$ cat config.mk
export PLATFORM = ihp-sg13g2
export DESIGN_NAME = corner_adjust
export DESIGN_NICKNAME = d
export VERILOG_FILES = /design/src/rtl/corner_adjust_pkg.sv /design/src/rtl/key_repeat.sv /design/src/rtl/corner_adjust.sv
export SDC_FILE = /design/constraint.sdc
export NUM_CORES = 1
export LEC_CHECK = 0
export BUFFER_PORTS_ARGS = -buffer_cell sg13g2_buf_2
export CORE_ASPECT_RATIO = 0.9
export CORE_MARGIN = 20
export CORE_UTILIZATION = 50
export DETAILED_ROUTE_END_ITERATION = 6
export HOLD_SLACK_MARGIN = 0.03
export PLACE_DENSITY = 0.76
export SLEW_MARGIN = 25
export SYNTH_ARGS = -nofsm -noshare
export SYNTH_HDL_FRONTEND = slang
export SYNTH_SLANG_ARGS = --single-unit
$ cat constraint.sdc
create_clock -name clk -period 2.85 [get_ports clk]
set_clock_uncertainty 0.2 [all_clocks]
set_input_delay 0.285 -clock clk [delete_from_list [all_inputs] [get_ports clk]]
set_output_delay 0.285 -clock clk [all_outputs]
set_load 0.01 [all_outputs]
$ cat src/rtl/corner_adjust_pkg.sv
// corner_adjust_pkg: shared state/direction enums and saturating step helper
package corner_adjust_pkg;
    typedef enum logic {TRACK, MANUAL} state_t;
    typedef enum logic [2:0] {DIR_NONE, DIR_UP, DIR_DOWN, DIR_LEFT, DIR_RIGHT} dir_t;
    function automatic logic [31:0] sat_step(
        input logic [31:0] value,
        input logic        delta_sign,
        input logic [31:0] step,
        input logic [31:0] max
    );
        logic [32:0] r;
        r = delta_sign ? (value < step ? 33'd0 : {1'b0, value - step})
                       : {1'b0, value} + {1'b0, step};
        return r > {1'b0, max} ? max : r[31:0];
    endfunction
endpackage

$ cat src/rtl/key_repeat.sv
// key_repeat: direction level + rearm in, one-cycle step strobe out with hold-to-repeat
module key_repeat
    import corner_adjust_pkg::*;
#(
    parameter logic [31:0] REPEAT_DELAY = 32'd25_000_000,
    parameter logic [31:0] REPEAT_RATE  = 32'd3_250_000
) (
    input  logic clk,
    input  logic rst,
    input  dir_t dir,
    input  logic rearm,
    output logic step
);
    localparam logic [31:0] MX = REPEAT_DELAY > REPEAT_RATE ? REPEAT_DELAY : REPEAT_RATE;
    localparam int CW = $clog2({1'b0, MX} + 33'd1);
    localparam logic [CW-1:0] DLY = CW'(REPEAT_DELAY);
    localparam logic [CW-1:0] RATE = CW'(REPEAT_RATE);
    dir_t prev_q, prev_d;
    logic [CW-1:0] cnt_q, cnt_d;
    logic rep_q, rep_d;
    always_comb begin
        prev_d = dir;
        step = 1'b0;
        cnt_d = '0;
        rep_d = 1'b0;
        if (dir != DIR_NONE && (dir != prev_q || rearm)) begin
            step = 1'b1;
            cnt_d = CW'(1);
        end else if (dir != DIR_NONE) begin
            step = cnt_q == (rep_q ? RATE : DLY);
            cnt_d = step ? CW'(1) : cnt_q + CW'(1);
            rep_d = rep_q | step;
        end
    end
    always_ff @(posedge clk or posedge rst) begin
        if (rst) begin
            prev_q <= DIR_NONE;
            cnt_q <= '0;
            rep_q <= 1'b0;
        end else begin
            prev_q <= prev_d;
            cnt_q <= cnt_d;
            rep_q <= rep_d;
        end
    end
endmodule

$ cat src/rtl/corner_adjust.sv
// corner_adjust: track/manual corner override; buttons+sel+raw corners in, registered x/y, manual, step_pulse out
module corner_adjust
    import corner_adjust_pkg::*;
#(
    parameter int NUM_CORNERS = 4,
    parameter int X_WIDTH = 10,
    parameter int Y_WIDTH = 9,
    parameter int X_MAX = 639,
    parameter int Y_MAX = 479,
    parameter int STEP = 8,
    parameter logic [31:0] REPEAT_DELAY = 32'd25_000_000,
    parameter logic [31:0] REPEAT_RATE = 32'd3_250_000,
    localparam int SEL_W = NUM_CORNERS > 2 ? $clog2(NUM_CORNERS) : 1
) (
    input  logic clk,
    input  logic rst,
    input  logic up,
    input  logic down,
    input  logic left,
    input  logic right,
    input  logic override,
    input  logic [SEL_W-1:0] sel,
    input  logic [NUM_CORNERS*X_WIDTH-1:0] x_raw,
    input  logic [NUM_CORNERS*Y_WIDTH-1:0] y_raw,
    output logic [NUM_CORNERS*X_WIDTH-1:0] x,
    output logic [NUM_CORNERS*Y_WIDTH-1:0] y,
    output logic manual,
    output logic step_pulse
);
    state_t state_q, state_d;
    logic [NUM_CORNERS*X_WIDTH-1:0] x_q, x_d;
    logic [NUM_CORNERS*Y_WIDTH-1:0] y_q, y_d;
    logic [SEL_W-1:0] sel_q;
    logic pulse_q, pulse_d, step, sel_ok;
    logic [31:0] xs, ys;
    dir_t dir;
    assign dir = !(state_q == MANUAL && override) ? DIR_NONE :
                 down ? DIR_DOWN : up ? DIR_UP : left ? DIR_LEFT : right ? DIR_RIGHT : DIR_NONE;
    assign sel_ok = int'(sel) < NUM_CORNERS;
    key_repeat #(.REPEAT_DELAY(REPEAT_DELAY), .REPEAT_RATE(REPEAT_RATE)) u_rep (
        .clk(clk), .rst(rst), .dir(dir), .rearm(sel != sel_q), .step(step)
    );
    always_comb begin
        state_d = override ? MANUAL : TRACK;
        x_d = x_q;
        y_d = y_q;
        pulse_d = 1'b0;
        xs = '0;
        ys = '0;
        if (state_q == TRACK || !override) begin
            x_d = x_raw;
            y_d = y_raw;
        end else if (step && sel_ok) begin
            pulse_d = 1'b1;
            for (int i = 0; i < NUM_CORNERS; i++) begin
                if (int'(sel) == i) begin
                    xs = sat_step(32'(x_q[i*X_WIDTH +: X_WIDTH]), dir == DIR_LEFT, STEP, X_MAX);
                    ys = sat_step(32'(y_q[i*Y_WIDTH +: Y_WIDTH]), dir == DIR_UP, STEP, Y_MAX);
                    if (dir == DIR_LEFT || dir == DIR_RIGHT) x_d[i*X_WIDTH +: X_WIDTH] = xs[X_WIDTH-1:0];
                    else y_d[i*Y_WIDTH +: Y_WIDTH] = ys[Y_WIDTH-1:0];
                end
            end
        end
    end
    always_ff @(posedge clk or posedge rst) begin
        if (rst) begin
            state_q <= TRACK;
            x_q <= '0;
            y_q <= '0;
            sel_q <= '0;
            pulse_q <= 1'b0;
        end else begin
            state_q <= state_d;
            x_q <= x_d;
            y_q <= y_d;
            sel_q <= sel;
            pulse_q <= pulse_d;
        end
    end
    assign x = x_q;
    assign y = y_q;
    assign manual = state_q == MANUAL;
    assign step_pulse = pulse_q;
endmodule

==> key figures, run 1 <==
Global routing
  – Pin count of the biggest net entering global routing: 17
  – First-pass GRT wire length: 50.70 mm
  – GRT overflow: 0
  – Initial antenna violation count: 0
  – Overall routing resource usage: around a tenth
  – Vias in the first global route: 7812

Timing
  – Max Clk Rate: 0.4015 GHz
  – Setup violators final: 0
  – Hold_ws: approximately 0.053 ns
  – Period utilization: between 80% and 90%
  – Final min period: 2.490 ns
  – Setup TNS: 0 ns
  – Final setup margin: ~0.36 ns
  – Max-fanout violation count: 1
  – Max-slew violations: 0
  – Actual slew at the worst max-slew pin: between 0.4 and 0.5 ns
  – Hold Violations, Final: 0
  – RSZ-0062 raised after global routing: false
  – Slew headroom: between 80% and 90%

Detailed routing
  – Detailed-route DRC error count: 0
  – First-pass detailed-route iteration total: 5
  – WL final: roughly 33 mm
  – DRT antenna net count: 0
  – Wirelength per Cell: 26.77 µm
  – Vias: 8033
  – DR iter-0 viols: 616
  – Via/cell ratio: approximately 6.4

Placed design
  – Detail Placement HPWL: ~26 mm
  – Placed cells: ~1.2k
  – RD Place Congestion: about 0.54
  – Port bufs: between 150 and 200
  – Pre-CTS setup slack: roughly 0.45 ns

Power and ir drop
  – VDD IR max: 7.564 mV
  – Total Power: between 4 and 5 mW
  – P_leak: 768.8 nW
  – Power per standard cell area: between 200 and 300 nW/µm²

Floorplanning
  – Tap Count: 0
  – Core area: around 28000 µm²
  – I/O pins: about 160
  – DIE HEIGHT: 201.3 µm
  – Die W: 219.2 µm
  – Die area: 44130 µm²
  – # rows: 41
  – Initial Util: 52.10%

Setup path
  – Worst r2r src: manual$_DFF_PP0_
  – CP peak stage delay: about 0.35 ns
  – CP endpoint: x[33]$_DFFE_PP0P_
  – Top delay family on crit path: buffers and inverters
  – Crit path max-delay cell type: dlygate4sd3_1
  – R2R Path End: x[33]$_DFFE_PP0P_
  – Required @ worst endpoint: roughly 2.8 ns
  – WP buf/inv: 4
  – Startpoint types: input pin
  – R2R setup slack: 0.56 ns
  – Arr. time, crit path: ~2.5 ns
  – Crit-path cells: dlygate4sd3_1 -> buf_2 -> nand3b_1 -> a21oi_1 -> xnor2_1 -> and4_1 -> buf_1 -> a21o_1 -> buf_1 -> a221oi_1 -> a21o_1
  – Worst reg-to-reg path cell count: 9
  – Kind of critical path: input pin to flop
  – Crit. Startpoint: override
  – CP Capture Type: flop
  – Crit-path max FO: 8
  – Critical Path Stages: 11

Yosys
  – Syn nets: between 1k and 1.5k
  – YS warnings: 1
  – Netlist Area Pre-Place: approximately 14000 µm²
  – Syn avg cell area: 14.24 µm²
  – Synth unique cells: ~40
  – Yosys top cell by area: dfrbpq_1
  – Yosys reg bits: 109
  – Sequential share of the synthesized area: 36.94%
  – Top-count cell post-synth: dfrbpq_1
  – Synth top area cells: dfrbpq_1 37%, o21ai_1 6.1%, a21oi_1 4.5%, nor2_1 3.9%, nand2_1 3.6%
  – Synth Instances: between 1k and 1.5k
  – Top_reg_cell synth: dfrbpq_1
  – Most frequent cells after synthesis: 109 x dfrbpq_1, 97 x o21ai_1, 77 x nor2_1
  – Top cell type's share of synthesized area: 36.94%

Clock tree
  – Clock buffer depth: 2
  – Post-CTS Setup Bufs: 0
  – Clock sinks: between 100 and 150
  – Cts bufs inserted: 17
  – Worst-path clk slew: about 0.030 ns
  – H-tree levels: 4
  – Later-pin clock latency in the skew report: about 0.31 ns
  – Root Driver: buf_8
  – Post_cts resized: 0
  – CTS tree: built

Status
  – Outcome: complete, but fails checks
  – Failing checks: max-fanout violations

Final layout
  – Area of the multi-input gates: about 7500 µm²
  – # diodes: 0
  – Final std cells w/o fill: 1248
  – Synth-to-Final Area Change: 18.18%
  – Register Area: about 5300 µm²
  – Final nets: 1332
  – Final-layout fill cell count: 1501
  – Layout cell share with drive strength beyond 1: around 17%

Hold path
  – Hold Crit Class: input pin to flop

Job
  – Number of max-cap violations: 0
==> power by group <==
part / switching [mW] / internal (mW)
Clock: 0.439 / 0.844
Combinational: 0.541 / 0.449
Sequential: 0.130 / 2.26
Total: 1.11 / 3.55
==> worst min path at each step <==
stage | from | endpoint | slack (ns) | cells after the start
after floorplan | y[27]$_DFFE_PP0P_ | y[27]$_DFFE_PP0P_ | 0.09 | 2
after global placement | x[2]$_DFFE_PP0P_ | x[2]$_DFFE_PP0P_ | 0.09 | 2
after detailed placement | y[28]$_DFFE_PP0P_ | y[28]$_DFFE_PP0P_ | 0.09 | 2
after CTS | y_raw[11] | y[11]$_DFFE_PP0P_ | 0.03 | 4
after global routing | x_raw[14] | x[14]$_DFFE_PP0P_ | 0.03 | 4
final | y_raw[9] | y[9]$_DFFE_PP0P_ | 0.05 | 4
==> registers in the layout (all words and copies together) (netlist names) <==
| name | flops |
|---|---|
| x | 40 |
| sel_q | 2 |
| step_pulse | 1 |
| u_rep.prev_q | 3 |
| y | 36 |
| manual | 1 |
| u_rep.cnt_q | 25 |
| u_rep.rep_q | 1 |
==> metrics by stage <==
step	cell area (µm²)	util, %
2_1_floorplan	14460	-
3_3_place_gp	15420	55.57
3_5_place_dp	15420	55.57
4_1_cts	16940	61.03
5_1_grt	17080	61.56
6_report	17080	61.56
==> per-layer routing <==
layer   GRT usage, %  routed length [µm]  vias up
Metal5             0                   0        -
Metal4       0.08189                1330        0
Metal3         15.59               14970      243
Metal2         24.48               17110     3717
Metal1             -                   -     4073
==> tightest hold or removal path: stages <==
cell,delay [ns]
buf_2,0.06
nand2_1,0.04
a21oi_1,0.06
a21o_1,0.08
==> cell usage in the layout (no fill, tap or decap), drive strengths merged <==
cell type,instances
a21oi,82
a221oi,27
xor2,17
nor3,41
or2,10
mux2,26
buf,280
a21o,32
and3,10
and4,6
nor4,26
or4,7
xnor2,19
a22oi,45
nand2,76
dlygate4sd3,55
nand3b,7
dfrbpq,109
inv,79
nand3,33
nor2,81
nor2b,14
o21ai,97
and2,19
or3,7
nand2b,32
nand4,11
==> what timing repair did <==
| item | in CTS | in global routing |
|---|---|---|
| hold endpoints to repair | 46 | 9 |
| endpoints found under the setup margin | 0 | 0 |
| hold buffers | 46 | 9 |
==> logic make-up (layout without fill, tap and decap cells) <==
logic type / after synthesis / count (layout) / share of synthesized area (%)
buffers and inverters: 181 / 414 / 11.45
xor gates and xnor gates: 36 / 36 / 3.615
muxes: 26 / 26 / 3.276
and+or+nand+nor: 380 / 380 / 24.19
DFF: 109 / 109 / 36.94
AOI/OAI and AO/OA: 283 / 283 / 20.53
==> layout make-up <==
cell class | count | area share, %
clock buffer | 17 | 4.387
timing repair buffer | 318 | 18.15
clock inverter | 3 | 0.09559
sequential | 109 | 31.26
inverter | 76 | 2.432
multi-input combinational | 725 | 43.67
Power figures use the tool's default switching activity.
==> inputs of run 2 (changes only) <==
--- a/config.mk
+++ b/config.mk
@@ -6,12 +6,14 @@
 export NUM_CORES = 1
 export LEC_CHECK = 0
 export BUFFER_PORTS_ARGS = -buffer_cell sg13g2_buf_2
+export CELL_PAD_IN_SITES_DETAIL_PLACEMENT = 1
+export CELL_PAD_IN_SITES_GLOBAL_PLACEMENT = 1
 export CORE_ASPECT_RATIO = 0.9
 export CORE_MARGIN = 20
-export CORE_UTILIZATION = 50
+export CORE_UTILIZATION = 45
 export DETAILED_ROUTE_END_ITERATION = 6
 export HOLD_SLACK_MARGIN = 0.03
-export PLACE_DENSITY = 0.76
+export PLACE_DENSITY = 0.86
 export SLEW_MARGIN = 25
 export SYNTH_ARGS = -nofsm -noshare
 export SYNTH_HDL_FRONTEND = slang
==> key figures, run 2 (synthesis results as in run 1) <==
Status
  – Outcome: complete, but fails checks (unchanged)
  – Failing checks: max-fanout violations (unchanged)

Placed design
  – Port bufs: 162 (unchanged)
  – RD Place Congestion: 0.5466 (was 0.5414)
  – Detail Placement HPWL: 28.83 mm (was 25.75 mm)
  – DP Area: 15390 µm² (was 15420 µm²)
  – Pre-CTS setup slack: 0.4415 ns (was 0.4481 ns)

Power and ir drop
  – Power per standard cell area: 278.4 nW/µm² (was 273.0 nW/µm²)
  – VDD IR max: 4.007 mV (was 7.564 mV)
  – Total Power: 4.713 mW (was 4.663 mW)
  – P_leak: 880.3 nW (was 768.8 nW)

Detailed routing
  – WL Metal3: 16.38 mm (was 14.97 mm)
  – DRT antenna net count: 0 (unchanged)
  – Vias: 8005 (was 8033)
  – Metal4 wire length: 1.415 mm (was 1.330 mm)
  – Detailed-route DRC error count: 0 (unchanged)
  – Via/cell ratio: 6.477 (was 6.437)
  – Wirelength per Cell: 30.74 µm (was 26.77 µm)
  – WL final: 38.00 mm (was 33.41 mm)
  – DR iter-0 viols: 374 (was 616)
  – First-pass detailed-route iteration total: 4 (was 5)
  – WL Metal2: 20.20 mm (was 17.11 mm)

Setup path
  – Crit-path max FO: 8 (unchanged)
  – Kind of critical path: input pin to flop (unchanged)
  – Required @ worst endpoint: 2.81 ns (was 2.84 ns)
  – CP peak stage delay: 0.36 ns (was 0.35 ns)
  – Crit path max-delay cell type: dlygate4sd3_1 (unchanged)
  – Arr. time, crit path: 2.48 ns (about the same)
  – Crit-path cells: dlygate4sd3_1 -> buf_2 -> nand3b_1 -> buf_1 -> nor4_2 -> xnor2_1 -> and4_1 -> buf_1 -> a21o_1 -> o21ai_1 -> o21ai_1 (was dlygate4sd3_1 -> buf_2 -> nand3b_1 -> a21oi_1 -> xnor2_1 -> and4_1 -> buf_1 -> a21o_1 -> buf_1 -> a221oi_1 -> a21o_1)
  – Startpoint types: input pin (unchanged)
  – CP Capture Type: flop (unchanged)

Final layout
  – Final-layout fill cell count: 2206 (was 1501)
  – Most common cell after layout, fill and taps aside: buf_2 (unchanged)
  – Layout cell share with drive strength beyond 1: 17.23% (was 16.99%)
  – Register Area: 5340 µm² (unchanged)
  – Cell area after layout: 16920 µm² (was 17080 µm²)
  – Final nets: 1320 (was 1332)
  – Synth-to-Final Area Change: 17.08% (was 18.18%)
  – Final Core Density: 53.94% (was 61.56%)
  – # diodes: 0 (unchanged)
  – Most frequent cells in the layout: 163 x buf_2, 109 x dfrbpq_1, 97 x o21ai_1, 96 x buf_1, 78 x inv_1 (was 162 x buf_2, 109 x dfrbpq_1, 101 x buf_1, 97 x o21ai_1, 78 x inv_1)
  – Number of flip-flops in the largest register: 40 (unchanged)
  – Area of the multi-input gates: 7461 µm² (unchanged)

Timing
  – Setup violators final: 0 (unchanged)
  – Max Clk Rate: 0.3967 GHz (was 0.4015 GHz)
  – Max-slew violations: 0 (unchanged)
  – Slew headroom: 79.91% (was 82.09%)
  – Setup TNS: 0 ns (unchanged)
  – Max-fanout violation count: 1 (unchanged)
  – Final min period: 2.521 ns (was 2.490 ns)
  – Final setup margin: 0.3293 ns (was 0.3596 ns)
  – RSZ-0062 raised after global routing: false (unchanged)
  – Hold Violations, Final: 0 (unchanged)
  – Period utilization: 88.44% (was 87.38%)
  – Actual slew at the worst max-slew pin: 0.5037 ns (was 0.4490 ns)

Floorplanning
  – Die area: 48080 µm² (was 44130 µm²)
  – DIE HEIGHT: 210.0 µm (was 201.3 µm)
  – Die W: 228.9 µm (was 219.2 µm)
  – Initial Util: 46.07% (was 52.10%)
  – I/O pins: 163 (unchanged)
  – Core area: 31370 µm² (was 27750 µm²)
  – Tap Count: 0 (unchanged)
  – # rows: 44 (was 41)

Clock tree
  – Post_cts resized: 0 (unchanged)
  – CTS tree: built (unchanged)
  – Later-pin clock latency in the skew report: 0.30 ns (was 0.31 ns)
  – Worst-path clk slew: 0.03 ns (about the same)
  – Clock sinks: 109 (unchanged)
  – H-tree levels: 4 (unchanged)
  – Clock buffer depth: 2 (unchanged)
  – Cts bufs inserted: 17 (unchanged)
  – Root Driver: buf_8 (unchanged)
  – Post-CTS Setup Bufs: 0 (unchanged)

Global routing
  – GRT overflow: 0 (unchanged)
  – Overall routing resource usage: 10.43% (was 9.762%)
  – Pin count of the biggest net entering global routing: 17 (unchanged)
  – Vias in the first global route: 8485 (was 7812)
  – Initial antenna violation count: 0 (unchanged)
  – First-pass GRT wire length: 59.08 mm (was 50.70 mm)

Job
  – Number of max-cap violations: 0 (unchanged)

Hold path
  – Hold Crit Class: input pin to flop (unchanged)
[run 2: changes by cell type in the layout (fill, tap and decap cells not counted), sizes merged]
cell / change
dlygate4sd3: -8
buf: -4
[run 2: stage by stage]
stage               hold WS, ns  instances
floorplan               0.09250       1015
global placement        0.08340       1169
detailed placement      0.09242       1169
CTS                     0.03168       1236
global route            0.03104       1236
finish                  0.05243       1236
[run 2: worst max-delay path: cells and delay by family]
family                    cells  cell delay (ns)
and+or+nand+nor               3             0.54
buffers and inverters         4             0.93
AOI/OAI and AO/OA             3             0.60
xor gates and xnor gates      1             0.13
[run 2: final cells by class]
| class | instances | area share [%] |
|---|---|---|
| clock buffers | 17 | 4.428 |
| clock inverters | 3 | 0.09648 |
| inverters | 76 | 2.455 |
| flip-flops and latches | 109 | 31.55 |
| repair buffers | 306 | 17.39 |
| multi-input cells | 725 | 44.08 |
[run 2: power breakdown]
group | switching, mW | internal, mW
combinational | 0.571 | 0.442
clock | 0.464 | 0.844
sequential | 0.132 | 2.26
total | 1.17 | 3.55
[run 2: per-layer routing]
metal / up-vias / track usage, % / share of wire (%)
Metal4: 0 / 0.3147 / 3.7
Metal2: 3775 / 26.26 / 53
Metal3: 189 / 16.18 / 43
Metal5: - / 0 / 0
Metal1: 4041 / - / -
[run 2: final timing paths]
| kind | depth (start not counted) | slack (ns) | startpoint | end |
|---|---|---|---|---|
| max | 11 | 0.33 | override | y[1]$_DFFE_PP0P_ |
| min | 4 | 0.05 | y_raw[25] | y[25]$_DFFE_PP0P_ |
| max reg2reg | 9 | 0.54 | manual$_DFF_PP0_ | y[1]$_DFFE_PP0P_ |
| min reg2reg | 2 | 0.10 | x[12]$_DFFE_PP0P_ | x[12]$_DFFE_PP0P_ |
| max in group asynchronous | 5 | 1.58 | rst | x[27]$_DFFE_PP0P_ |
| min in group asynchronous | 2 | 0.17 | rst | u_rep.prev_q[2]$_DFF_PP0_ |
[run 2: repair_timing]
action                                  4_1_cts  5_1_grt
hold endpoints to repair                     47        0
endpoints found under the setup margin        0        0
hold buffers                                 47        0
==> inputs of run 3 (changes only) <==
--- a/config.mk
+++ b/config.mk
@@ -9,11 +9,11 @@
 export CELL_PAD_IN_SITES_DETAIL_PLACEMENT = 1
 export CELL_PAD_IN_SITES_GLOBAL_PLACEMENT = 1
 export CORE_ASPECT_RATIO = 0.9
-export CORE_MARGIN = 20
 export CORE_UTILIZATION = 45
 export DETAILED_ROUTE_END_ITERATION = 6
 export HOLD_SLACK_MARGIN = 0.03
 export PLACE_DENSITY = 0.86
+export REMOVE_ABC_BUFFERS = 1
 export SLEW_MARGIN = 25
 export SYNTH_ARGS = -nofsm -noshare
 export SYNTH_HDL_FRONTEND = slang
==> key figures, run 3 (synthesis results as in run 1) <==
Floorplanning
  – # rows: 44 (unchanged)
  – Initial Util: 46.07% (unchanged)
  – DIE HEIGHT: 205.0 µm (was 210.0 µm)
  – I/O pins: 163 (unchanged)
  – Tap Count: 0 (unchanged)
  – Die area: 45910 µm² (was 48080 µm²)
  – Core area: 31370 µm² (unchanged)
  – Die W: 223.9 µm (was 228.9 µm)

Clock tree
  – # hold bufs at CTS: 43 (was 47)
  – Worst-path clk slew: 0.03 ns (about the same)
  – H-tree levels: 4 (unchanged)
  – Post-CTS Setup Bufs: 0 (unchanged)
  – Clock sinks: 109 (unchanged)
  – Later-pin clock latency in the skew report: 0.30 ns (about the same)
  – Root Driver: buf_8 (unchanged)
  – Cts bufs inserted: 17 (unchanged)
  – CTS tree: built (unchanged)
  – Post_cts resized: 0 (unchanged)
  – Clock buffer depth: 2 (unchanged)

Timing
  – Max-slew violations: 0 (unchanged)
  – RSZ-0062 raised after global routing: false (unchanged)
  – Hold Violations, Final: 0 (unchanged)
  – Max Clk Rate: 0.3979 GHz (was 0.3967 GHz)
  – Slew headroom: 82.82% (was 79.91%)
  – Actual slew at the worst max-slew pin: 0.4307 ns (was 0.5037 ns)
  – Setup TNS: 0 ns (unchanged)
  – Setup violators final: 0 (unchanged)
  – Period utilization: 88.19% (was 88.44%)
  – Final min period: 2.513 ns (was 2.521 ns)
  – Final setup margin: 0.3365 ns (was 0.3293 ns)
  – Max-fanout violation count: 1 (unchanged)

Power and ir drop
  – Comb pwr share: 21.4% (was 21.5%)
  – Sw Ratio: 24.39% (was 24.75%)
  – Power per standard cell area: 278.0 nW/µm² (was 278.4 nW/µm²)
  – P_leak: 886.4 nW (was 880.3 nW)
  – VDD IR max: 9.221 mV (was 4.007 mV)
  – Psw: 1.143 mW (was 1.166 mW)
  – Power Internal: 3.543 mW (was 3.545 mW)
  – Sequential power share: 51.1% (was 50.7%)
  – Total Power: 4.688 mW (was 4.713 mW)
  – Clk pwr share: 27.5% (was 27.8%)

Setup path
  – WP buf/inv: 4 (unchanged)
  – CP Capture Type: flop (unchanged)
  – Arr. time, crit path: 2.48 ns (about the same)
  – CP peak stage delay: 0.36 ns (about the same)
  – Startpoint types: input pin (unchanged)
  – Kind of critical path: input pin to flop (unchanged)
  – Crit path max-delay cell type: dlygate4sd3_1 (unchanged)
  – Required @ worst endpoint: 2.82 ns (was 2.81 ns)
  – Top delay family on crit path: buffers and inverters (unchanged)
  – Crit-path cells: dlygate4sd3_1 -> buf_2 -> nand3b_1 -> nor4_2 -> xnor2_1 -> and4_1 -> buf_2 -> buf_1 -> a21o_1 -> o21ai_1 -> o21ai_1 (was dlygate4sd3_1 -> buf_2 -> nand3b_1 -> buf_1 -> nor4_2 -> xnor2_1 -> and4_1 -> buf_1 -> a21o_1 -> o21ai_1 -> o21ai_1)
  – Crit-path max FO: 8 (unchanged)

Job
  – Number of max-cap violations: 0 (unchanged)

Detailed routing
  – Detailed-route DRC error count: 0 (unchanged)
  – Vias: 8010 (was 8005)
  – WL Metal3: 15.59 mm (was 16.38 mm)
  – DR iter-0 viols: 492 (was 374)
  – Via/cell ratio: 6.502 (was 6.477)
  – WL Metal2: 20.09 mm (was 20.20 mm)
  – Metal4 wire length: 1.204 mm (was 1.415 mm)
  – First-pass detailed-route iteration total: 4 (unchanged)
  – Wirelength per Cell: 29.95 µm (was 30.74 µm)
  – WL final: 36.90 mm (was 38.00 mm)
  – DRT antenna net count: 0 (unchanged)

Final layout
  – Most frequent cells in the layout: 165 x buf_2, 109 x dfrbpq_1, 97 x o21ai_1, 94 x buf_1, 78 x inv_1 (was 163 x buf_2, 109 x dfrbpq_1, 97 x o21ai_1, 96 x buf_1, 78 x inv_1)
  – Synth-to-Final Area Change: 16.66% (was 17.08%)
  – # diodes: 0 (unchanged)
  – Register Area: 5340 µm² (unchanged)
  – Layout cell share with drive strength beyond 1: 17.45% (was 17.23%)
  – Final nets: 1316 (was 1320)
  – Number of flip-flops in the largest register: 40 (unchanged)
  – Final Core Density: 53.75% (was 53.94%)
  – Area of the multi-input gates: 7461 µm² (unchanged)
  – Most common cell after layout, fill and taps aside: buf_2 (unchanged)
  – Cell area after layout: 16860 µm² (was 16920 µm²)
  – Final-layout fill cell count: 2201 (was 2206)

Placed design
  – Detail Placement HPWL: 28.47 mm (was 28.83 mm)
  – Pre-CTS setup slack: 0.4321 ns (was 0.4415 ns)
  – Port bufs: 162 (unchanged)
  – RD Place Congestion: 0.5360 (was 0.5466)
  – DP Area: 15400 µm² (was 15390 µm²)

Global routing
  – Overall routing resource usage: 10.58% (was 10.43%)
  – Initial antenna violation count: 0 (unchanged)
  – Pin count of the biggest net entering global routing: 17 (unchanged)
  – First-pass GRT wire length: 57.72 mm (was 59.08 mm)
  – Vias in the first global route: 8624 (was 8485)
  – GRT overflow: 0 (unchanged)

Status
  – Failing checks: max-fanout violations (unchanged)
  – Outcome: complete, but fails checks (unchanged)

Hold path
  – Hold Crit Class: input pin to flop (unchanged)
-- run 3: cell count changes in the layout (fill, tap and decap cells not counted) --
cell	previous run	this run
dlygate4sd3_1	47	43
buf_2	163	165
buf_1	96	94
-- run 3: cell type report --
type	instances	share of cell area, %
inverter	76	2.464
sequential	109	31.67
multi-input combinational	725	44.24
timing repair buffer	302	17.09
clock inverter	3	0.09684
clock buffer	17	4.444
-- run 3: worst min-delay path: stages --
cell	delay, ns
buf_2	0.06
o21ai_1	0.11
a21oi_1	0.06
-- run 3: path summary, 6_finish.rpt --
| path | start | to | slack (ns) | depth (start not counted) |
|---|---|---|---|---|
| max | override | y[1]$_DFFE_PP0P_ | 0.34 | 11 |
| min | y_raw[26] | y[26]$_DFFE_PP0P_ | 0.05 | 3 |
| max reg2reg | manual$_DFF_PP0_ | y[1]$_DFFE_PP0P_ | 0.55 | 9 |
| min reg2reg | y[28]$_DFFE_PP0P_ | y[28]$_DFFE_PP0P_ | 0.09 | 2 |
| max in group asynchronous | rst | u_rep.prev_q[1]$_DFF_PP0_ | 1.55 | 5 |
| min in group asynchronous | rst | y[20]$_DFFE_PP0P_ | 0.10 | 2 |
-- run 3: metrics by stage --
stage / cells / hold slack [ns]
CTS: 1232 / 0.03041
global route: 1232 / 0.03431
floorplan: 910 / 0.09267
global placement: 1169 / 0.07928
detailed placement: 1169 / 0.08914
finish: 1232 / 0.04691
-- run 3: power groups by stage --
stage,Combinational (mW),Clock [mW],Sequential [mW]
after global routing,1.11,1.36,2.42
after CTS,0.996,1.30,2.39
final,1.01,1.29,2.39
after floorplan,0.478,0,2.47
after global placement,0.923,0,2.40
after detailed placement,0.955,0,2.41
-- run 3: layer usage --
layer	global-route usage [%]	share of wire (%)
Metal2	27.47	54
Metal3	15.99	42
Metal4	0.2314	3.3
Metal5	0	0.0054
